--- config.mk ---
export PLATFORM = asap7
export DESIGN_NAME = div_sequential
export DESIGN_NICKNAME = d
export VERILOG_FILES = /design/src/rtl/div_sequential_pkg.sv /design/src/rtl/div_sequential_twos_negate.sv /design/src/rtl/div_sequential.sv
export SDC_FILE = /design/constraint.sdc
export NUM_CORES = 1
export LEC_CHECK = 0
export ABC_AREA = 0
export BUFFER_PORTS_ARGS = -buffer_cell BUFx2_ASAP7_75t_R
export CELL_PAD_IN_SITES_DETAIL_PLACEMENT = 1
export CELL_PAD_IN_SITES_GLOBAL_PLACEMENT = 1
export CORE_AREA = 1 1 22.8 23
export CORNER = WC
export DETAILED_ROUTE_END_ITERATION = 10
export DIE_AREA = 0 0 23.8 24
export GPL_TIMING_DRIVEN = 0
export MAX_ROUTING_LAYER = M5
export PLACE_DENSITY = 0.74
export SLEW_MARGIN = 25
export SYNTH_ARGS = -nofsm -noshare
export SYNTH_HDL_FRONTEND = slang
export SYNTH_SLANG_ARGS = --single-unit
--- constraint.sdc ---
# times in ps, capacitances in fF
create_clock -name clock -period 1119 [get_ports clock]
set_input_delay 335.7 -clock clock [delete_from_list [all_inputs] [get_ports clock]]
set_output_delay 335.7 -clock clock [all_outputs]
set_load 1 [all_outputs]
--- src/rtl/div_sequential_pkg.sv ---
// Shared constants and state encodings for the multicycle divider.
package div_sequential_pkg;

    // Processor word width, shared with the multiplier
    localparam int WORD_WIDTH = 32;

    // Iteration counter width; 2**DIV_CNT_W must exceed WORD_WIDTH
    localparam int DIV_CNT_W = 6;

    // Divider control states
    typedef enum logic [1:0] {
        DIV_IDLE = 2'd0,
        DIV_RUN  = 2'd1,
        DIV_FIX  = 2'd2,
        DIV_DONE = 2'd3
    } div_state_t;

endpackage

--- src/rtl/div_sequential_twos_negate.sv ---
// Two's-complement negation: bitwise invert followed by an increment,
// the same invert-plus-one scheme the ALU uses.
module twos_negate
    import div_sequential_pkg::*;
#(
    parameter int WIDTH = WORD_WIDTH
) (
    input  logic [WIDTH-1:0] a,
    output logic [WIDTH-1:0] y
);

    logic [WIDTH-1:0] inverted;

    // Bitwise inverter stage
    assign inverted = ~a;

    // Add one to complete the negation
    assign y = inverted + WIDTH'(1);

endmodule

--- src/rtl/div_sequential.sv ---
// Multicycle signed divider: restoring shift-subtract on magnitudes, one
// quotient bit per cycle, sign applied afterwards. Quotient truncates
// toward zero; the remainder is discarded.
module div_sequential
    import div_sequential_pkg::*;
#(
    parameter int WIDTH = WORD_WIDTH,
    parameter int CNT_W = DIV_CNT_W
) (
    input  logic             clock,
    input  logic             reset,
    input  logic             ctrl_DIV,
    input  logic [WIDTH-1:0] data_operandA,
    input  logic [WIDTH-1:0] data_operandB,
    output logic [WIDTH-1:0] data_result,
    output logic             data_exception,
    output logic             data_resultRDY
);

    div_state_t       state;
    logic [CNT_W-1:0] count;
    logic [WIDTH-1:0] dividend;
    logic [WIDTH-1:0] remainder;
    logic [WIDTH-1:0] divisor_abs;
    logic             sign_q;
    logic             div0;

    logic [WIDTH-1:0] neg_a;
    logic [WIDTH-1:0] neg_b;
    logic [WIDTH-1:0] neg_q;
    logic [WIDTH-1:0] abs_a;
    logic [WIDTH-1:0] abs_b;
    logic [WIDTH-1:0] rem_shift;
    logic [WIDTH:0]   trial;
    logic             q_bit;

    twos_negate #(.WIDTH(WIDTH)) u_neg_a (.a(data_operandA), .y(neg_a));
    twos_negate #(.WIDTH(WIDTH)) u_neg_b (.a(data_operandB), .y(neg_b));
    twos_negate #(.WIDTH(WIDTH)) u_neg_q (.a(dividend),      .y(neg_q));

    // Operand magnitudes; the most-negative value maps to itself and is
    // then treated as an unsigned magnitude, which divides correctly
    assign abs_a = data_operandA[WIDTH-1] ? neg_a : data_operandA;
    assign abs_b = data_operandB[WIDTH-1] ? neg_b : data_operandB;

    // Trial subtract: partial remainder plus inverted divisor with carry-in 1;
    // the carry out means the partial remainder is at least the divisor
    assign rem_shift = {remainder[WIDTH-2:0], dividend[WIDTH-1]};
    assign trial     = {1'b0, rem_shift} + {1'b0, ~divisor_abs} + (WIDTH+1)'(1);
    assign q_bit     = trial[WIDTH];

    // Control FSM, iteration counter, shift registers and registered outputs
    always_ff @(posedge clock) begin
        if (reset) begin
            state          <= DIV_IDLE;
            count          <= '0;
            dividend       <= '0;
            remainder      <= '0;
            divisor_abs    <= '0;
            sign_q         <= 1'b0;
            div0           <= 1'b0;
            data_result    <= '0;
            data_exception <= 1'b0;
            data_resultRDY <= 1'b0;
        end else if (ctrl_DIV) begin
            dividend       <= abs_a;
            divisor_abs    <= abs_b;
            sign_q         <= data_operandA[WIDTH-1] ^ data_operandB[WIDTH-1];
            div0           <= (data_operandB == '0);
            remainder      <= '0;
            count          <= '0;
            data_exception <= 1'b0;
            data_resultRDY <= 1'b0;
            state          <= DIV_RUN;
        end else begin
            case (state)
                DIV_IDLE: begin
                    data_resultRDY <= 1'b0;
                end
                DIV_RUN: begin
                    remainder <= q_bit ? trial[WIDTH-1:0] : rem_shift;
                    dividend  <= {dividend[WIDTH-2:0], q_bit};
                    count     <= count + CNT_W'(1);
                    if (count == CNT_W'(WIDTH-1)) begin
                        state <= DIV_FIX;
                    end
                end
                DIV_FIX: begin
                    data_result    <= div0 ? '0 : (sign_q ? neg_q : dividend);
                    data_exception <= div0;
                    data_resultRDY <= 1'b1;
                    state          <= DIV_DONE;
                end
                DIV_DONE: begin
                    data_resultRDY <= 1'b0;
                    state          <= DIV_IDLE;
                end
                default: begin
                    state <= DIV_IDLE;
                end
            endcase
        end
    end

endmodule
Word level (Yosys, flattened, before mapping) --
Cells that the tools add are included.
Operators by class: add/subtract/negate cells 6, multipliers 0, div/mod/pow operators 0, $lt $le $gt $ge 0, eq/ne operators 6, shift-type cells 0, mux-type cells 11, bitwise logic cells 6, reduce and logical (&&, ||, !) cells 11
Operators by type and width (number):
- $mux 32 | 6
- $not 32->32 | 4
- $add 32x1->32 const B | 3
- $add 32x32->33 | 1
- $add 33x1->33 const B | 1
- $logic_not 32->1 | 1
- $mux 31 | 1
- $add 6x1->6 const B | 1
- $eq 6x5->1 const B | 1
- $pmux 2 s3 | 1
- $reduce_and 2->1 | 3
- $eq 2x2->1 const B | 2
- $reduce_bool 2->1 | 2
- $reduce_bool 4->1 | 1
- $reduce_or 2->1 | 2
- $ne 3x3->1 const B | 1
- $reduce_bool 3->1 | 1
- $eq 2x1->1 const B | 1
- $logic_not 2->1 | 1
- $mux 2 | 1
- $ne 2x2->1 const B | 1
- $pmux 1 s2 | 1
- $mux 1 | 1
- $not 1->1 | 1
- $xor 1x1->1 | 1
Word-level totals: bits in registers 139, bits in latches 0, bits in writable memories 0, memory bits (read-only) 0, input port bits 67, output and inout port bits 34, logic and storage cells 51, memories kept 0

Longest topological paths before layout --
Gate-level depths: netlist of run 1.
word-level depth 5, depth in mapped cells 13, gate-level depth less buffers 11

Modules after synthesis --
A second synthesis of run 1 with hierarchy kept.
Unflattened totals: cells, all modules 1579, area, all modules 179.042 µm²
By module, submodules not included:
- div_sequential | times used 1, cells an instance 1333, area each 151.705 µm², seq. area each 40.532 µm²
- twos_negate | times used 3, cells an instance 82, area each 9.112 µm², seq. area each 0.000 µm²

Least setup slack after synthesis of run 1 --
OpenSTA, ideal clock, no wires.
path kind input-to-reg, from input port data_operandB[4], to register divisor_abs[25], setup time 26.8 ps, data arrival time 917.4 ps, data required time 1092.2 ps, slack 174.7 ps, stages 9, path buffers 1, path through OR5x2 OR5x2 OR4x2 OR4x2 OR3x2 OA21x2 XOR2x2 OA211x2 BUFx6f
On the way: cells in the longest elaborated chain, start to end 3
RTL lines:
- from (decl) | line div_sequential.sv:14 | input logic [WIDTH-1:0] data_operandB,
- $not 32->32 | line div_sequential_twos_negate.sv:15 | assign inverted = ~a;
- $add 32x1->32 | line div_sequential_twos_negate.sv:18 | assign y = inverted + WIDTH'(1);
- $mux 32 | line div_sequential.sv:44 | assign abs_b = data_operandB[WIDTH-1] ? neg_b : data_operandB;
- to (signal assigned) | line div_sequential.sv:67 | divisor_abs <= abs_b;
- to (decl) | line div_sequential.sv:24 | logic [WIDTH-1:0] divisor_abs;
Every way passes these cells. A chain may end at the register's enable or synchronous reset.

Worst setup path in the final report of run 1 --
from input port data_operandB[3], to register divisor_abs[30]
The elaborated chain is that of the path after synthesis.

==> results of run 1 <==
## metrics by stage
step / instance area, sq um / hold WS [ps] / utilization, % / worst slack [ps]
6_report: 183.8 / 76.47 / 38.61 / 220.9
5_1_grt: 183.8 / 82.26 / 38.61 / 218.1
4_1_cts: 183.8 / 77.19 / 38.61 / 228.0
3_5_place_dp: 175.1 / 77.03 / 36.80 / 114.6
3_3_place_gp: 175.1 / 77.69 / 36.80 / 118.3
2_1_floorplan: 163.3 / 74.29 / - / 174.7
## final cells by class
class | instances | share of cell area (%)
Buffer | 138 | 5.673
Sequential cell | 139 | 22.06
Clock inverter | 6 | 0.4443
Tap cell | 162 | 2.571
Inverter | 115 | 2.737
Clock buffer | 26 | 4.253
Timing Repair Buffer | 97 | 3.848
Multi-Input combinational cell | 964 | 58.41
## logic make-up after synthesis
kind of cell	synth area share (%)
and+or+nand+nor	22.81
AOI/OAI and AO/OA	27.02
buffers and inverters	9.463
xor gates and xnor gates	14.64
DFF	24.82
adders and majority gates	1.250
## cells in the final DEF, fill, tap and decap left out, types with 5 or more instances in the layout
master | netlist | final
BUFx16f | 0 | 16
DFFHQNx1 | 139 | 139
BUFx2 | 133 | 230
AO22x1 | 13 | 13
OR2x2 | 27 | 27
OAI21x1 | 8 | 8
AO32x1 | 15 | 15
MAJx2 | 14 | 14
OA211x2 | 101 | 101
NAND2x1 | 79 | 79
NAND3x1 | 8 | 8
AND4x1 | 15 | 15
AND3x1 | 46 | 46
OA21x2 | 67 | 67
AND2x2 | 114 | 114
OR3x1 | 62 | 62
OA31x2 | 7 | 7
OR4x1 | 13 | 13
XNOR2x2 | 117 | 117
XOR2x2 | 31 | 31
NOR2x1 | 27 | 27
BUFx6f | 5 | 5
AOI21x1 | 22 | 22
AOI211x1 | 14 | 14
OAI22x1 | 16 | 16
AO21x1 | 120 | 120
INVx1 | 115 | 115
## flip-flops by register name, indices dropped and copies added, names as in the netlist, 2 cells and up
| name | cells |
|---|---|
| count | 6 |
| data_result | 32 |
| dividend | 32 |
| divisor_abs | 32 |
| remainder | 31 |
| state | 2 |
## where the power goes
| group | switching, mW | internal, mW | total, mW |
|---|---|---|---|
| Sequential | 0.00810 | 0.123 | 0.132 |
| Clock | 0.0575 | 0.120 | 0.178 |
| Combinational | 0.0549 | 0.0657 | 0.122 |
## worst register-to-register path, stage by stage (launching register included)
cell and delay (ps):
DFFHQNx1 109, AND2x2 54, FAx1 49, MAJx2 53
OA211x2 44, NOR2x1 26, OA21x2 56, OAI21x1 81
BUFx2 89, BUFx2 75, NAND3x1 26, OA211x2 57
OA21x2 37
## worst max-delay path by stage
stage,end,slack [ps],cells past startpoint
after floorplan,divisor_abs[25],175,9
after global placement,divisor_abs[25],118,10
after detailed placement,divisor_abs[28],115,10
after CTS,divisor_abs[25],228,10
after global routing,divisor_abs[30],218,11
final,divisor_abs[30],221,11
## per-layer routing
metal | wire length, um | up-vias | GRT usage (%)
M1 | - | 4865 | -
M2 | 1741 | 7134 | 20.89
M3 | 2265 | 561 | 19.94
M4 | 267 | 112 | 1.385
M5 | 141 | 0 | 2.600
M6 | 0 | 0 | -
M7 | 0 | - | -
==> results by group, run 1 <==
CTS
  – Max Root-Sink Buffers: 2
  – Number of H-tree levels: 4
  – Clock buffer count from CTS: 17
  – CTS tree: done
  – Num Clock Sinks: 139
  – Cts repair resizes: 0
  – Clk slew on worst S/H paths: 19 ps
  – Hold Buf Count CTS: 0
  – Postcts setup bufs: 0
  – Worst skew pair latency: 115 ps
  – Clk root buf: BUFx8

Layout
  – NumNets Final: 1540
  – P&R area growth vs syn: 12.51%
  – Non-filler instance count after layout: 1647
  – Area of the multi-input gates: between 100 and 150 sq um
  – Diodes inserted: 0
  – FILL cells: 2886
  – Register Area: 40.53 sq um
  – Layout cell share with drive strength beyond 1: 50.84%

Die
  – Die area: approximately 570 sq um
  – Die Wd: about 24 um
  – Die Ht: 24 um
  – Starting Density: between 30 and 40%
  – Row count: 81
  – Area of the core: 475.9 sq um
  – IO Pins: roughly 100

Logic synthesis
  – Synth Warn #: 1
  – Register area share after synthesis: 24.82%
  – Yosys top cell area share: 24.82%
  – FFs w/ async S/R, synth: 0%
  – Cell accounting for the most synthesized area: DFFHQNx1
  – Synthesized area: between 150 and 200 sq um
  – Syn_nets: about 1400
  – Post-synth top flop: DFFHQNx1
  – Most common cell in the synthesized netlist: DFFHQNx1
  – Top cells by count, synth: 139 x DFFHQNx1, 133 x BUFx2, 120 x AO21x1
  – Yosys reg bits: 139
  – Gate Count Post-Synth: 1356
  – Synth area leaders: DFFHQNx1 25%, XNOR2x2 11%, OA211x2 7.2%
  – Post-synthesis average cell area: between 0.1 and 0.15 sq um
  – Synth unique cells: 41

Global route
  – Gr ovfl total: 0
  – Vias in the first global route: about 12000
  – Pin count of the biggest net entering global routing: 17
  – GR Util All Layers: 12.09%
  – Global-route wire length before repair: 6641 um

Timing
  – Fmax: 1113 MHz
  – Hold Vio Cnt, Final: 0
  – Worst rel slew slack: 54.06%
  – Min Tclk post-route: between 800 and 900 ps
  – TNS Setup: 0 ps
  – Final period utilization: roughly 80%
  – Worst-Margin Slew: 147.0 ps
  – Setup Skew: roughly 9.4 ps
  – RSZ-0062 raised after global routing: no
  – # setup viols final: 0
  – Number of max-slew violations in the final report: 0

Setup path
  – CP Cell Sequence: BUFx2 > OR5x2 > OR5x2 > OR4x2 > OR4x2 > OR3x2 > INVx1 > AOI21x1 > XNOR2x1 > OA211x2 > BUFx6f
  – Reg2Reg Capture Point: remainder[20]
  – Crit Path Max Fanout: 8
  – Worst EP arrival: 995 ps
  – Required time of the critical path: ~1200 ps
  – R2R Setup Slk: around 350 ps
  – Setup crit end kind: register
  – Critical path startpoint category: primary input
  – Largest stage delay, worst path: 104 ps
  – Delay-heaviest family, CP: simple AND/OR/NAND/NOR gates
  – Critical Path Source: data_operandB[3]
  – Crit-path slowest cell: OR5x2
  – R2r startpoint: dividend[31]
  – WS Path Type: in2reg
  – R2R depth: 12
  – CP Buf/Inv Count: 3

Status
  – Status: finished clean

Power
  – Pwr Total: 0.4320 mW
  – Maximum VDD drop: 894.1 uV
  – PwrDens: between 2000 and 2500 mW/mm^2
  – Pleak: 2359 nW

Routing
  – Wire per inst: 2.681 um
  – Post-route ant nets: 0
  – DRC viols: 0
  – Routed wire length: 4415 um
  – DR pass1 iterations: 4
  – Number of vias per cell: ~7.7
  – Via count: ~13000
  – Initial DRC Count: 207

Placement
  – Placed Cells incl. Taps: about 1600
  – PortBufs: 97
  – RePlAce Congestion: 0.6526
  – DP Wirelength: 3467 um

Worst hold path
  – HP Class: reg2reg
  – Hold path depth: 1
  – Min-delay src: data_result[29]
  – Hold Path Sink: data_result[29]

Job
  – # Max-Cap Violations: 0
(Power assumes the default switching activity.)
==> inputs of run 2 (changes only) <==
- ABC_AREA: 0 -> 1
- CORE_AREA: 1 1 22.8 23 -> 1 1 23.7 23.9
- DIE_AREA: 0 0 23.8 24 -> 0 0 24.7 24.9
- PLACE_DENSITY: 0.74 -> 0.75
- clock period: 1119 -> 850 ps (I/O delays scaled with it)
==> run 2 against run 1 <==
  * Synthesized cell count grew 17%
  * Count of clock-buffer cells in the layout is the same
  * Global-route usage shrank 0.071 points
  * Critical path depth grew 2
  * Design area grew 8.0%
  * Flip-flop and latch count is the same
  * Critical path type is now reg2reg
  * Critical endpoint is now remainder[17]
  * Highest routed layer unchanged
==> results by group, run 2 <==
Power
  – Pleak: 2434 nW (+3.1%)
  – Maximum VDD drop: 1237 uV (+38%)
  – PwrDens: 2560 mW/mm^2 (+8.9%)

Die
  – IO Pins: 101 (unchanged)
  – Die Ht: 24.90 um (+3.7%)
  – Starting Density: 34.84% (+0.52 points)
  – Row count: 84 (+3.7%)
  – Area of the core: 513.2 sq um (+7.8%)
  – Die Wd: 24.70 um (+3.8%)
  – Die area: 615.0 sq um (+7.7%)

Layout
  – Layout cell share with drive strength beyond 1: 26.21% (-25 points)
  – Diodes inserted: 0 (unchanged)
  – NumNets Final: 1773 (+15%)
  – Commonest non-fill, non-tap cell in the layout: INVx1
  – Top Registers: data_result: 32 flops, dividend: 32 flops, divisor_abs: 32 flops
  – FILL cells: 3248 (+13%)
  – P&R area growth vs syn: 10.97%
  – Area of the multi-input gates: 121.9 sq um (+14%)
  – Leading cell types in the layout, fill and taps excluded: 227 x INVx1, 214 x AOI21x1, 162 x BUFx2
  – Register Area: 40.53 sq um (unchanged)
  – Final design utilization: 38.66% (+0.049 points)

Routing
  – Routed wire length: 4632 um (+4.9%)
  – DR pass1 iterations: 4 (unchanged)
  – Wire length on M2: 1805 um (+3.7%)
  – M4 WL: 242 um (-9.4%)
  – DRC viols: 0 (unchanged)
  – M3 Routed Length: 2479 um (+9.4%)
  – Number of vias per cell: 7.261 (-5.6%)
  – Wire per inst: 2.457 um (-8.3%)
  – Via count: 13690 (+8.0%)
  – Post-route ant nets: 0 (unchanged)
  – Initial DRC Count: 158 (-24%)

Timing
  – Worst-Margin Slew: 180.7 ps (+33.71 ps)
  – Number of max-slew violations in the final report: 0 (unchanged)
  – Setup Skew: 14.38 ps (+5.009 ps)
  – # setup viols final: 0 (unchanged)
  – Min Tclk post-route: between 700 and 800 ps
  – Worst rel slew slack: 43.53% (-11 points)
  – TNS Setup: 0 ps (unchanged)
  – Fmax: about 1400 MHz
  – Final period utilization: 85.86%
  – RSZ-0062 raised after global routing: no
  – Hold Vio Cnt, Final: 0 (unchanged)

Logic synthesis
  – Cell accounting for the most synthesized area: DFFHQNx1
  – Post-synth top flop: DFFHQNx1
  – Yosys top cell area share: 22.67% (-2.1 points)
  – Register area share after synthesis: 22.67% (-2.1 points)
  – FFs w/ async S/R, synth: 0% (unchanged)
  – Synth unique cells: 39 (-4.9%)
  – Gate Count Post-Synth: 1590 (+17%)
  – Synth area leaders: DFFHQNx1 23%, AOI21x1 14%, OAI21x1 9.7%
  – Top cells by count, synth: 227 x INVx1, 214 x AOI21x1, 148 x OAI21x1
  – Most common cell in the synthesized netlist: INVx1
  – Syn_nets: 1658 (+16%)
  – Synth Warn #: 1 (unchanged)
  – Synthesized area: 178.8 sq um (+9.5%)
  – Yosys reg bits: 139 (unchanged)
  – Post-synthesis average cell area: 0.1124 sq um (-6.7%)

Status
  – Status: finished clean

Placement
  – DP Wirelength: 3883 um (+12%)
  – PortBufs: 96 (-1.0%)
  – RePlAce Congestion: 0.6544 (+0.28%)

Setup path
  – WS Path Type: reg2reg
  – Top cell by count, worst path: OAI21x1
  – Largest stage delay, worst path: 107 ps (+3 ps)
  – R2R Setup Slk: 120 ps (-233 ps)
  – Critical path startpoint category: register
  – Delay-heaviest family, CP: compound AO/OA/AOI/OAI gates
  – Worst EP arrival: 830 ps (-165 ps)
  – CP Cell Sequence: INVx1 > NOR2x1 > FAx1 > INVx1 > NOR3x1 > OAI21x1 > OAI21x1 > AOI21x1 > OAI21x1 > BUFx6f > OAI21x1 > NAND2x1 > AOI21x1
  – Setup crit end kind: register
  – R2R depth: 13 (+1)
  – Required time of the critical path: 950 ps (-266 ps)
  – Reg2Reg Capture Point: remainder[17]
  – Crit Path Max Fanout: 10 (+2)
  – Critical Path Source: dividend[31]
  – Crit-path slowest cell: DFFHQNx1
  – CP Buf/Inv Count: 3 (unchanged)
  – R2r startpoint: dividend[31]

CTS
  – Postcts setup bufs: 0 (unchanged)
  – Clk slew on worst S/H paths: 19 ps (about the same)
  – Max Root-Sink Buffers: 2 (unchanged)
  – Clk root buf: BUFx8
  – Worst skew pair latency: 119 ps (+4 ps)
  – Hold Buf Count CTS: 0 (unchanged)
  – CTS tree: done
  – Clock buffer count from CTS: 17 (unchanged)
  – Cts repair resizes: 0 (unchanged)
  – Number of H-tree levels: 4 (unchanged)
  – Num Clock Sinks: 139 (unchanged)

Global route
  – Global-route wire length before repair: 7163 um (+7.9%)
  – Vias in the first global route: 13240 (+9.6%)
  – Pin count of the biggest net entering global routing: 17 (unchanged)
  – GR Util All Layers: 12.02% (-0.071 points)
  – Gr ovfl total: 0 (unchanged)

Worst hold path
  – HP Class: reg2reg
  – Hold Path Sink: data_result[4]
  – Min-delay src: data_result[4]
  – Hold path depth: 2 (+1)

Job
  – # Max-Cap Violations: 0 (unchanged)
-- run 2: cell types whose count changed after synthesis, moves of 16 or more --
cell,previous run,this run
NOR2x1,27,145
AND3x1,46,30
OAI21x1,8,148
BUFx2,133,66
OA211x2,101,4
AO21x1,120,142
INVx1,115,227
AOI21x1,22,214
XNOR2x2,117,26
XOR2x2,31,65
AND2x2,114,48
NAND2x1,79,143
OR3x1,62,17
-- run 2: worst max-delay path by stage --
stage                                 end  slack [ps]  cells past startpoint
after floorplan           data_result[16]         188                      9
after global placement    divisor_abs[24]         116                     11
after detailed placement  divisor_abs[24]         112                     11
after CTS                   remainder[17]         126                     13
after global routing        remainder[17]          98                     13
final                       remainder[17]         120                     13
-- run 2: cells by family after synthesis --
logic type / share of synthesized area [%]
AOI/OAI and AO/OA: 35.85
xor gates and xnor gates: 8.164
adders and majority gates: 0.3344
buffers and inverters: 9.143
DFF: 22.67
and+or+nand+nor: 23.83
-- run 2: per-stage QoR --
step	area (sq um)	hold slack [ps]	setup slack, ps	total power, mW	instances
5_1_grt	198.4	103.8	98.44	0.5215	1885
3_5_place_dp	190.7	98.93	112.4	0.2940	1854
6_report	198.4	99.01	120.2	0.5078	1885
2_1_floorplan	178.8	95.01	187.7	0.2729	1590
4_1_cts	198.4	99.71	126.0	0.5096	1885
3_3_place_gp	190.7	97.86	116.4	0.2925	1854
-- run 2: worst register-to-register path, stage by stage, from the launching register on --
cell and delay [ps]:
DFFHQNx1 107, INVx1 49, NOR2x1 36, FAx1 76
INVx1 53, NOR3x1 34, OAI21x1 36, OAI21x1 37
AOI21x1 40, OAI21x1 94, BUFx6f 76, OAI21x1 32
NAND2x1 27, AOI21x1 18
-- run 2: per-layer routing --
layer	share of wire [%]	track usage (%)	vias up
M4	5.2	1.227	78
M1	-	-	5428
M3	54	20.86	471
M6	0	-	0
M2	39	20.25	7710
M7	0	-	-
M5	2.2	1.994	0
-- run 2: power breakdown --
| part | internal [mW] | switching, mW | leakage, nW |
|---|---|---|---|
| Combinational | 0.0493 | 0.0706 | 1900 |
| Sequential | 0.160 | 0.00783 | 370 |
| Clock | 0.144 | 0.0733 | 164 |
-- run 2: cell type report --
class / instances / share of cell area, %
multi-input cells: 1140 / 61.44
plain buffers: 76 / 2.962
well taps: 168 / 2.470
clock buffers: 26 / 3.660
repair buffers: 96 / 3.528
clock inverters: 5 / 0.2278
inverters: 235 / 5.277
flip-flops and latches: 139 / 20.43
==> inputs of run 3 (changes only) <==
--- a/config.mk
+++ b/config.mk
@@ -8,2 +8,3 @@
 export ABC_AREA = 1
+export ABC_CLOCK_PERIOD_IN_PS = 850
 export BUFFER_PORTS_ARGS = -buffer_cell BUFx2_ASAP7_75t_R
@@ -11,9 +12,9 @@
 export CELL_PAD_IN_SITES_GLOBAL_PLACEMENT = 1
-export CORE_AREA = 1 1 23.7 23.9
+export CORE_AREA = 1 1 22 22.2
 export CORNER = WC
 export DETAILED_ROUTE_END_ITERATION = 10
-export DIE_AREA = 0 0 24.7 24.9
+export DIE_AREA = 0 0 23 23.2
 export GPL_TIMING_DRIVEN = 0
 export MAX_ROUTING_LAYER = M5
-export PLACE_DENSITY = 0.75
+export PLACE_DENSITY = 0.84
 export SLEW_MARGIN = 25
--- a/constraint.sdc
+++ b/constraint.sdc
@@ -4,2 +4,2 @@
 set_output_delay 255 -clock clock [all_outputs]
-set_load 1 [all_outputs]
+set_load 2 [all_outputs]
==> run 3 against run 2 <==
  * Global-route usage up 1.6 points
  * Clock skew down 3.3 ps
  * Non-clock buffer count unchanged
  * Sequential power about the same
  * Final cell count down 0.64%
  * Sequential share of layout area up 0.16 points
  * Critical path depth unchanged
==> results by group, run 3 (synthesized netlist as in run 2, its figures left out) <==
Status
  – Status: finished clean

Setup path
  – CP endpoint: remainder[17]
  – R2R Setup Slk: 128 ps (+8 ps)
  – Crit Path Max Fanout: 10 (unchanged)
  – Worst EP arrival: 836 ps (+6 ps)
  – Critical Path Source: dividend[31]
  – R2r startpoint: dividend[31]
  – Crit. path cell count: 13 (unchanged)
  – Setup crit end kind: register
  – CP Cell Sequence: INVx1 > NOR2x1 > FAx1 > INVx1 > NOR3x1 > OAI21x1 > OAI21x1 > AOI21x1 > OAI21x1 > BUFx6f > OAI21x1 > NAND2x1 > AOI21x1
  – Required time of the critical path: 965 ps (+15 ps)
  – Crit-path slowest cell: DFFHQNx1
  – Top cell by count, worst path: OAI21x1
  – Delay-heaviest family, CP: compound AO/OA/AOI/OAI gates
  – Critical path startpoint category: register
  – Reg2Reg Capture Point: remainder[17]
  – Largest stage delay, worst path: 108 ps (about the same)
  – R2R depth: 13 (unchanged)
  – WS Path Type: reg2reg
  – CP Buf/Inv Count: 3 (unchanged)

Routing
  – DR pass1 iterations: 4 (unchanged)
  – Number of vias per cell: 7.254 (about the same)
  – Wire per inst: 2.423 um (-1.4%)
  – Post-route ant nets: 0 (unchanged)
  – Via count: 13590 (-0.73%)
  – DRC viols: 0 (unchanged)
  – Initial DRC Count: 167 (+5.7%)
  – Routed wire length: 4539 um (-2.0%)

Timing
  – # setup viols final: 0 (unchanged)
  – Hold Vio Cnt, Final: 0 (unchanged)
  – Setup Skew: 11.11 ps (-3.269 ps)
  – TNS Setup: 0 ps (unchanged)
  – Fmax: 1385 MHz (+1.1%)
  – Worst rel slew slack: 47.02% (+3.5 points)
  – Number of max-slew violations in the final report: 0 (unchanged)
  – RSZ-0062 raised after global routing: no
  – Worst-Margin Slew: 169.5 ps (-11.18 ps)
  – Final period utilization: 84.91% (-0.94 points)
  – Min Tclk post-route: 721.8 ps (-8.023 ps)

Worst hold path
  – Hold path depth: 2 (unchanged)
  – HP Class: reg2reg

CTS
  – Cts repair resizes: 0 (unchanged)
  – Clk root buf: BUFx4
  – Number of H-tree levels: 4 (unchanged)
  – Hold Buf Count CTS: 0 (unchanged)
  – Worst skew pair latency: 131 ps (+11 ps)
  – Max Root-Sink Buffers: 2 (unchanged)
  – CTS tree: done
  – Postcts setup bufs: 0 (unchanged)
  – Num Clock Sinks: 139 (unchanged)
  – Clock buffer count from CTS: 17 (unchanged)
  – Clk slew on worst S/H paths: 24 ps (+5 ps)

Die
  – Row count: 78 (-7.1%)
  – Starting Density: 40.51% (+5.7 points)
  – Die area: 533.6 sq um (-13%)
  – Die Ht: 23.20 um (-6.8%)
  – Die Wd: 23 um (-6.9%)
  – IO Pins: 101 (unchanged)
  – Area of the core: 441.2 sq um (-14%)

Power
  – Sw frac: 30.20% (+0.32 points)
  – Clock share of power: 38.7% (-4.2 points)
  – Pleak: 2400 nW (-1.4%)
  – NetSw: 0.1426 mW (-6.0%)
  – Internal: 0.3272 mW (-7.5%)
  – Maximum VDD drop: 1177 uV (-4.9%)
  – Comb pwr share: 25.8% (+1.8 points)
  – Part of the power in registers: 35.5% (+2.4 points)
  – PwrDens: 2399 mW/mm^2 (-6.3%)

Placement
  – Placed inst area: 190.3 sq um (-0.18%)
  – Placed Cells incl. Taps: 1842 (-0.65%)
  – PortBufs: 96 (unchanged)
  – RePlAce Congestion: 0.6622 (+1.2%)
  – DP Wirelength: 3814 um (-1.8%)

Global route
  – M2 Track Usage GR: 22.22% (+2.0 points)
  – Gr ovfl total: 0 (unchanged)
  – M3 Usage GRT: 24.11% (+3.3 points)
  – GR Util All Layers: 13.63% (+1.6 points)
  – GR peak layer: M3
  – Global-route wire length before repair: 7086 um (-1.1%)
  – Vias in the first global route: 13360 (+0.92%)
  – M4 global-route usage: 1.410% (+0.18 points)
  – Pin count of the biggest net entering global routing: 17 (unchanged)

Layout
  – Diodes inserted: 0 (unchanged)
  – Layout cell share with drive strength beyond 1: 26.21% (unchanged)
  – Leading cell types in the layout, fill and taps excluded: 227 x INVx1, 214 x AOI21x1, 164 x BUFx2
  – Non-filler instance count after layout: 1873 (-0.64%)
  – Commonest non-fill, non-tap cell in the layout: INVx1
  – P&R area growth vs syn: 10.11%
  – NumNets Final: 1773 (unchanged)
  – Top Registers: data_result: 32 flops, dividend: 32 flops, divisor_abs: 32 flops
  – Fin area: 196.8 sq um (-0.77%)

Job
  – # Max-Cap Violations: 0 (unchanged)
-- run 3: worst min path at each step --
stage,start,end
finish,data_result[13],data_result[13]
global route,data_result[14],data_result[14]
CTS,data_result[14],data_result[14]
detailed placement,data_result[14],data_result[14]
global placement,data_result[20],data_result[20]
floorplan,data_result[24],data_result[24]
-- run 3: metal layers --
| layer | routed length, um | share of wire, % |
|---|---|---|
| M7 | 0 | 0 |
| M4 | 256 | 5.6 |
| M5 | 125 | 2.8 |
| M2 | 1690 | 37 |
| M6 | 0 | 0 |
| M3 | 2466 | 54 |
-- run 3: final cells by class --
| type | instances | area [sq um] |
|---|---|---|
| Buffer | 76 | 5.876 |
| Clock buffer | 27 | 5.992 |
| Clock inverter | 4 | 0.5395 |
| Fill cell | 2998 | 244.4 |
| Inverter | 235 | 10.47 |
| Multi-Input combinational cell | 1140 | 121.9 |
| Sequential cell | 139 | 40.53 |
| Tap cell | 156 | 4.549 |
| Timing Repair Buffer | 96 | 6.998 |
-- run 3: power groups by stage --
stage                     clock [mW]  sequential [mW]  combinational, mW
after floorplan                    0            0.171              0.102
after global placement             0            0.172              0.120
after detailed placement           0            0.172              0.121
after CTS                      0.183            0.168              0.122
after global routing           0.189            0.168              0.128
final                          0.183            0.168              0.122
-- run 3: stage by stage --
step	setup WS (ps)	hold slack, ps	power (mW)	utilization, %
floorplan	187.7	95.01	0.2729	-
global placement	122.3	98.26	0.2920	43.13
finish	128.2	99.81	0.4722	44.61
global route	97.33	104.6	0.4850	44.61
detailed placement	116.2	100.1	0.2939	43.13
CTS	130.1	100.7	0.4730	44.61
-- run 3: tightest hold or removal path: cells and delay by family, from the launching register on --
| kind | cells | cell delay (ps) |
|---|---|---|
| AOI/OAI and AO/OA | 2 | 43 |
| DFF | 1 | 78 |
